<file path="config.mk">
export PLATFORM = asap7
export DESIGN_NAME = hit_extender
export DESIGN_NICKNAME = d
export VERILOG_FILES = /design/src/rtl/hit_extender.sv
export SDC_FILE = /design/constraint.sdc
export NUM_CORES = 2
export LEC_CHECK = 0
export BUFFER_PORTS_ARGS = -buffer_cell BUFx2_ASAP7_75t_R
export CAP_MARGIN = 20
export CORE_MARGIN = 1.2
export CORE_UTILIZATION = 58
export CORNER = BC
export CTS_BUF_LIST = BUFx16f_ASAP7_75t_R
export DETAILED_ROUTE_END_ITERATION = 7
export GPL_TIMING_DRIVEN = 0
export PLACE_DENSITY = 0.83
export SLEW_MARGIN = 15
export SYNTH_ARGS = -nofsm -noshare
export SYNTH_HDL_FRONTEND = slang
export SYNTH_SLANG_ARGS = --single-unit
</file>
<file path="constraint.sdc">
# times in ps, capacitances in fF
create_clock -name clk -period 1320 [get_ports clk]
set_input_delay 264 -clock clk [delete_from_list [all_inputs] [get_ports clk]]
set_output_delay 264 -clock clk [all_outputs]
set_load 5 [all_outputs]
</file>
<file path="src/rtl/hit_extender.sv">
// Ungapped X-drop seed extension: captures a seed on hit, extends right then left, reports the best HSP.
// Latency: DONE (stop/outValid/score/positions valid) occurs 1+R+L cycles after the capture edge.
// Backpressure: hit is held by the detector until the one-cycle stop pulse; hit is ignored while busy.
//
// Ports:
//   clk, rst              clock, synchronous active-high reset
//   query, queryValid     256x2b query word and its load strobe (loads in any state, not reset)
//   dataBase              256x2b database block, sampled only at capture
//   hit, locationQ,       seed request plus seed bit offsets in query / database block (even)
//   ShiftNo
//   stop, outValid        one-cycle acknowledge and HSP strobe (score >= THRESH)
//   score, qStart..dEnd   signed best score and inclusive nucleotide ranges of the HSP
//   busy                  high whenever the extender is not idle
module hit_extender #(
  parameter int XDROP    = 10,
  parameter int THRESH   = 20,
  parameter int MATCH    = 1,
  parameter int MISMATCH = 3
) (
  input  logic                clk,
  input  logic                rst,
  input  logic [511:0]        query,
  input  logic                queryValid,
  input  logic [511:0]        dataBase,
  input  logic                hit,
  input  logic [8:0]          locationQ,
  input  logic [8:0]          ShiftNo,
  output logic                stop,
  output logic                outValid,
  output logic signed [11:0]  score,
  output logic [7:0]          qStart,
  output logic [7:0]          qEnd,
  output logic [7:0]          dStart,
  output logic [7:0]          dEnd,
  output logic                busy
);

  localparam logic signed [11:0] XDROP_S    = 12'(XDROP);
  localparam logic signed [11:0] THRESH_S   = 12'(THRESH);
  localparam logic signed [11:0] MATCH_S    = 12'(MATCH);
  localparam logic signed [11:0] MISMATCH_S = 12'(MISMATCH);
  localparam logic signed [11:0] SEED_S     = 12'sd11;

  typedef enum logic [1:0] {IDLE, EXT_R, EXT_L, DONE} state_t;

  state_t             state_q;
  logic [511:0]       query_q;
  logic [511:0]       db_q;
  logic [7:0]         qpos_q, dpos_q;
  logic signed [11:0] run_q, best_q;
  logic [7:0]         roff_q, loff_q, bestr_q, bestl_q;

  logic               stop_q, ov_q;
  logic signed [11:0] score_q;
  logic [7:0]         qstart_q, qend_q, dstart_q, dend_q;

  // Per-step combinational values
  logic [9:0]         r_i, r_j;
  logic [8:0]         l_i, l_j;
  logic               r_oob, l_oob;
  logic [7:0]         qi, di;
  logic [1:0]         q_nt, d_nt;
  logic signed [11:0] run_d, best_d, fin_best_d;
  logic               gain, drop;
  logic [7:0]         off_d, fin_bestl_d;

  // Only the nucleotide index is meaningful; bit 0 of the bit offsets is always zero.
  logic unused_lsb;
  assign unused_lsb = locationQ[0] ^ ShiftNo[0];

  always_comb begin
    r_i   = {2'b00, qpos_q} + 10'd11 + {2'b00, roff_q};
    r_j   = {2'b00, dpos_q} + 10'd11 + {2'b00, roff_q};
    r_oob = (r_i > 10'd255) || (r_j > 10'd255);
    // 9-bit signed: bit 8 set means the left index ran below nucleotide 0
    l_i   = {1'b0, qpos_q} - 9'd1 - {1'b0, loff_q};
    l_j   = {1'b0, dpos_q} - 9'd1 - {1'b0, loff_q};
    l_oob = l_i[8] | l_j[8];

    qi    = (state_q == EXT_L) ? l_i[7:0] : r_i[7:0];
    di    = (state_q == EXT_L) ? l_j[7:0] : r_j[7:0];
    q_nt  = query_q[{qi, 1'b0} +: 2];
    d_nt  = db_q[{di, 1'b0} +: 2];

    run_d  = (q_nt == d_nt) ? (run_q + MATCH_S) : (run_q - MISMATCH_S);
    gain   = run_d > best_q;   // strict: ties keep the earlier best
    best_d = gain ? run_d : best_q;
    drop   = (best_d - run_d) >= XDROP_S;
    off_d  = ((state_q == EXT_L) ? loff_q : roff_q) + 8'd1;

    // Values that become the result if the left extension ends this cycle
    fin_best_d  = l_oob ? best_q : best_d;
    fin_bestl_d = (!l_oob && gain) ? off_d : bestl_q;
  end

  always_ff @(posedge clk) begin
    if (queryValid) query_q <= query;
  end

  always_ff @(posedge clk) begin
    if (rst) begin
      state_q  <= IDLE;
      db_q     <= '0;
      qpos_q   <= '0;
      dpos_q   <= '0;
      run_q    <= '0;
      best_q   <= '0;
      roff_q   <= '0;
      loff_q   <= '0;
      bestr_q  <= '0;
      bestl_q  <= '0;
      stop_q   <= 1'b0;
      ov_q     <= 1'b0;
      score_q  <= '0;
      qstart_q <= '0;
      qend_q   <= '0;
      dstart_q <= '0;
      dend_q   <= '0;
    end else begin
      stop_q <= 1'b0;
      ov_q   <= 1'b0;
      unique case (state_q)
        IDLE: begin
          if (hit) begin
            qpos_q  <= locationQ[8:1];
            dpos_q  <= ShiftNo[8:1];
            db_q    <= dataBase;
            run_q   <= SEED_S;
            best_q  <= SEED_S;
            roff_q  <= '0;
            loff_q  <= '0;
            bestr_q <= '0;
            bestl_q <= '0;
            state_q <= EXT_R;
          end
        end
        EXT_R: begin
          if (r_oob) begin
            run_q   <= best_q;
            state_q <= EXT_L;
          end else begin
            best_q <= best_d;
            roff_q <= off_d;
            if (gain) bestr_q <= off_d;
            if (drop) begin
              run_q   <= best_d;   // left extension restarts from the best right score
              state_q <= EXT_L;
            end else begin
              run_q <= run_d;
            end
          end
        end
        EXT_L: begin
          if (!l_oob) begin
            run_q  <= run_d;
            best_q <= best_d;
            loff_q <= off_d;
            if (gain) bestl_q <= off_d;
          end
          if (l_oob || drop) begin
            state_q  <= DONE;
            stop_q   <= 1'b1;
            ov_q     <= fin_best_d >= THRESH_S;
            score_q  <= fin_best_d;
            qstart_q <= qpos_q - fin_bestl_d;
            qend_q   <= qpos_q + 8'd10 + bestr_q;
            dstart_q <= dpos_q - fin_bestl_d;
            dend_q   <= dpos_q + 8'd10 + bestr_q;
          end
        end
        DONE: begin
          state_q <= IDLE;
        end
        default: begin
          state_q <= IDLE;
        end
      endcase
    end
  end

  assign stop     = stop_q;
  assign outValid = ov_q;
  assign score    = score_q;
  assign qStart   = qstart_q;
  assign qEnd     = qend_q;
  assign dStart   = dstart_q;
  assign dEnd     = dend_q;
  assign busy     = (state_q != IDLE);

endmodule

</file>
# --- Word-level counts from Yosys, hierarchy flattened ---
# Cells that the tools add are included.
op_classes:
  n_addsub: 18
  order_cmp: 5
  n_eq_ne: 11
  n_shift: 2
  n_mux: 30
  bitwise_logic: 3
  n_reduce_logical: 20
op_table:
  columns: ["cell", "count"]
  rows:
  - ["$shiftx A512 B10 Y2", 2]
  - ["$mux W12", 8]
  - ["$mux W8", 10]
  - ["$pmux W12 S3", 2]
  - ["$pmux W8 S2", 4]
  - ["$add A9 B8 Y10", 2]
  - ["$gt A10 B8 Y1 const B", 2]
  - ["$add A8 B4 Y9 const B", 2]
  - ["$sub A8 B1 Y9 const B", 2]
  - ["$sub A9 B8 Y9", 2]
  - ["$add A8 B4 Y8 const B", 2]
  - ["$add A8 B8 Y8", 2]
  - ["$sub A8 B8 Y8", 2]
  - ["$reduce_and A3 Y1", 5]
  - ["$add A12 B2 Y12 const B", 1]
  - ["$ge A12 B5 Y1 const B", 1]
  - ["$ge A12 B6 Y1 const B", 1]
  - ["$gt A12 B12 Y1", 1]
  - ["$sub A12 B12 Y12", 1]
  - ["$sub A12 B3 Y12 const B", 1]
  - ["$ne A2 B2 Y1 const B", 5]
  - ["$add A8 B1 Y8 const B", 1]
  - ["$mux W2", 4]
  - ["$pmux W2 S4", 1]
  - ["18 further kinds", 25]
totals:
  regBits: 1144
  input_bits: 1046
  out_inout_bits: 47
  elab_cells: 107

# --- Depth between registers and ports, before layout ---
logic_depth:
  depth_word: 13
  ltp_mapped: 57
  mapped_depth_nobuf: 49

# --- Worst setup path before layout ---
# Ideal clock, no wire load.
synth_timing:
  kind: "flip-flop to flip-flop"
  startpoint: "register dpos_q[1]"
  endpoint: "register dstart_q[7] (netlist: dStart[7])"
  setup_ps: 7.0
  arrival_time_ps: 1103.2
  setup_slack_ps: 209.7
  path_stages_with_launch: 54
  n_path_buf: 9
  cell_sequence: "DFFHQNx1 BUFx3 XNOR2x1 AND2x2 FAx1 OA21x2 AO21x1 BUFx3 AND2x2 BUFx2 OA211x2 OR5x1 AO21x1 OA211x2 AOI22x1 AO211x2 AO22x2 BUFx6f (+18 left out) BUFx2 OA21x2 FAx1 INVx1 FAx1 INVx1 FAx1 INVx1 FAx1 INVx1 FAx1 INVx1 FAx1 XOR2x2 XNOR2x2 AND2x2 OA211x2 AO21x2"
synth_via:
  elab_chain_cells: 12
  elab_cells_between_ends: 19
  classes_between: "add/sub (6); order compare (2); eq/ne (1); shift (1); mux (4); bitwise (1); reduce/logical (4)"
synth_rtl:
  columns: ["item", "line", "source"]
  rows:
  - ["from (decl)", "49", "logic [7:0] qpos_q, dpos_q;"]
  - ["from (signal assigned)", "126", "dpos_q <= ShiftNo[8:1];"]
  - ["$add A8 B4 Y9 / $sub A8 B1 Y9 (equally long branches)", "73, 77", null]
  - ["$add A9 B8 Y10 / $sub A9 B8 Y9 (equally long branches)", "73, 77", null]
  - ["$mux W8", "81", "di = (state_q == EXT_L) ? l_j[7:0] : r_j[7:0];"]
  - ["$shiftx A512 B10 Y2", "83", "d_nt = db_q[{di, 1'b0} +: 2];"]
  - ["$eq A2 B2 Y1", "85", "run_d = (q_nt == d_nt) ? (run_q + MATCH_S) : (run_q - MISMATCH_S);"]
  - ["$mux W12", "85", null]
  - ["$gt A12 B12 Y1", "86", "gain = run_d > best_q;"]
  - ["$mux W12", "87", "best_d = gain ? run_d : best_q;"]
  - ["$sub A12 B12 Y12", "88", "drop = (best_d - run_d) >= XDROP_S;"]
  - ["$ge A12 B5 Y1", "88", null]
  - ["$logic_or A1 B1 Y1", "160", "if (l_oob || drop) begin"]
  - ["$reduce_and A2 Y1 (no source line)", null, null]
  - ["to (signal assigned)", "167", "dstart_q <= dpos_q - fin_bestl_d;"]
  - ["to (decl)", "55", "logic [7:0] qstart_q, qend_q, dstart_q, dend_q;"]
# Parallel ways exist; a longest one is shown, timed or not.
# A chain may end at the register's enable or synchronous reset.

# --- Worst setup path in the final report ---
# Same ends and word-level chain as after synthesis.

==> metrics.yaml <==
outcome:
  outcome: "finished clean"
clock_tree:
  ctsResizeCount: 0
  h-tree-depth: 2
  root_buffer: "BUFx16f"
  numCtsBuffers: 58
  cts_hold_buf: 0
  cts_tree: "built"
  clk_path_buf_depth: 3
  cts_setup_buffers: 0
  clock_latency_ps: 83
  path_clk_slew_ps: 18
  cts.sinks: 1144
yosys:
  yosysWarnings: 1
  syn_nets: 7680
  synth_ff_type: "DFFHQNx1"
  synth_compound_area_share_pct: 29.2
  synth_comb_area_leader: "compound AO/OA/AOI/OAI gates"
  synth-adder-area-share_pct: 1.10
  synthTopCellsByCount: "DFFHQNx1 (1144), OA211x2 (840), NAND2x1 (799), AO21x1 (770), NOR2x1 (570)"
  synth_area_um2: 875
  synth_most_common_cell: "DFFHQNx1"
  yosysTopAreaCellShare_pct: 38.1
  synth_xor_area_share_pct: 2.06
  yosysSeqAreaShare_pct: 38.1
  synthArstFlopShare_pct: 0
  synth_area_leader_cell: "DFFHQNx1"
  synth_cell_types: 58
  syn_area_per_cell_um2: 0.132
  syn_inst: 6605
  synthSimpleGateAreaFrac_pct: 22.3
  synthTopCellsByArea: "DFFHQNx1 (38%), OA211x2 (11%), NAND2x1 (8.0%)"
  ys_seq_elements: 1144
global_routing:
  grt.overflow.total: 0
  grt_pass1_vias: 66803
  grt_start_max_net_pins: 27
  grt_usage_pct: 23.8
  grt_pass1_wl_um: 47100
critical_path:
  cp.required_ps: 1391
  arrival_ps: 1351
  reg2regPathDepth: 53
  reg2reg_from: "dpos_q[1]"
  slowest_delay_ps: 57
  r2r_slack_ps: 40
  startpoint: "dpos_q[1]"
  crit_fanout: 10
  critPathKind: "flip-flop to flip-flop"
  end_kind: "flip-flop"
  worstReg2RegEnd: "dStart[7]"
  crit_slowest_cell: "DFFHQNx1"
  crit_path_frequent_cell: "FAx1"
  start_kind: "flip-flop"
detailed_routing:
  route.detailed.drc: 0
  drt-total-wl_um: 35700
  drtIter0Drc: 2650
  routed-wl-m4_um: 8350
  wl_m3_um: 14900
  num_vias: 78614
  drtPass1Iterations: 5
  viasPerCell: 9.63
  drt.antenna.violating_nets: 0
  wire_per_inst_um: 4.37
  route.layer.m2.wl_um: 9250
worst_hold_path:
  hold_path_class: "flip-flop to flip-flop"
  hold-path-endpoint: "dEnd[5]"
  min_from: "dEnd[5]"
  hold_depth: 1
floorplanning:
  fp.coreArea_um2: 1500
  die_area_um2: 1700
  initial_core_util_pct: 58.4
  dieHeight_um: 41.2
  die_x_um: 41.2
  top_level_ports: 1093
  rows: 143
finish:
  n_antenna_cell: 0
  finalNetCount: 8828
  drive_above_1_share_pct: 43.4
  instances_no_fill: 8160
  syn2layout_area_growth_pct: 13.1
  stdcell_area_um2: 989
sta:
  hold_viol: 0
  max_freq_mhz: 781
  setup_violations: 0
  fin_skew_ps: 16.4
  tns_ps: 0
  report.final.slew_viol_count: 0
  fin_crit_ps: 1280
  slew_headroom_pct: 64.1
  worstMarginPinSlew_ps: 115
  finalCritPeriodShare_pct: 97.0
  grt_setup_unrepaired: "no"
placement:
  place.gp.congestion: 0.710
  placed_cell_area_um2: 965
  place_hpwl_um: 28100
  placed_cells: 8051
  port_buffers: 1088
job:
  cap_violations: 0
flip-flops by register name, indices dropped and copies added, names as in the netlist, 12 cells and up:
| name | cells |
|---|---|
| run_q | 12 |
| query_q | 512 |
| best_q | 12 |
| db_q | 512 |
| score | 12 |
cell usage in the layout, fill, tap and decap left out, types with 27 or more instances in the layout:
master / instances
AO33x2: 30
AO211x2: 40
BUFx3: 36
BUFx4f: 28
AOI21x1: 68
MAJx2: 28
NAND2x1: 799
INVx2: 27
AND3x1: 123
AND5x1: 74
AOI211x1: 79
BUFx2: 1632
NOR2x1: 570
OR3x1: 162
BUFx16f: 64
DFFHQNx1: 1144
OR5x1: 27
OA21x2: 120
AND2x2: 207
XNOR2x2: 71
OR2x2: 78
FAx1: 29
INVx1: 246
OAI21x1: 56
AO21x1: 770
AND4x1: 47
OR4x1: 39
OA211x2: 840
XOR2x2: 35
AO221x1: 93
metrics by stage:
step / worst slack (ps) / hold WS [ps] / utilization [%]
floorplan: 210 / 37.9 / -
global route: 9.08 / 41.4 / 66.1
finish: 39.9 / 40.1 / 66.1
detailed placement: 68.3 / 40.0 / 64.4
CTS: 61.3 / 40.8 / 66.1
global placement: 81.7 / 40.5 / 64.4
worst max path at each step:
stage,depth (start not counted),slack [ps],end
floorplan,53,210,dStart[7]
global placement,53,82,dStart[7]
detailed placement,53,68,dStart[7]
CTS,53,61,dStart[7]
global route,53,9,dStart[7]
finish,53,40,dStart[7]
per-layer routing:
layer  global-route usage (%)  part of all wire, %  vias to the layer above
M1                          -                    -                    25693
M5                       11.1                  8.0                      192
M7                      0.338                 0.18                        -
M4                       17.4                   23                     2096
M3                       42.7                   42                    10393
M6                      0.896                 0.71                       20
M2                       46.5                   26                    40220
cells by family after synthesis:
logic type                 count (synthesis)
DFF                                     1144
xor gates and xnor gates                 112
buffers and inverters                    896
adders and majority gates                 57
and+or+nand+nor                         2158
AOI/OAI and AO/OA                       2238
cell type report:
| type | instances | area (µm²) |
|---|---|---|
| timing repair buffer | 1088 | 79.3 |
| sequential | 1144 | 334 |
| inverter | 248 | 11.1 |
| tap | 358 | 10.4 |
| multi-input combinational | 4565 | 478 |
| fill | 7777 | 508 |
| clock buffer | 64 | 20.5 |
| clock inverter | 45 | 3.94 |
| buffer | 648 | 52.0 |
critical path, delay by kind of cell (launching register included):
family          cells  cell delay (ps)
compound gates     16              388
buf+inv            17              301
simple gates        8              194
fa+ha+maj           8              187
xor+xnor            4              113
flops               1               57
Power is left out: the tool's default activity adds up to more than one toggle a clock period on the data nets, which glitch-free logic cannot reach.
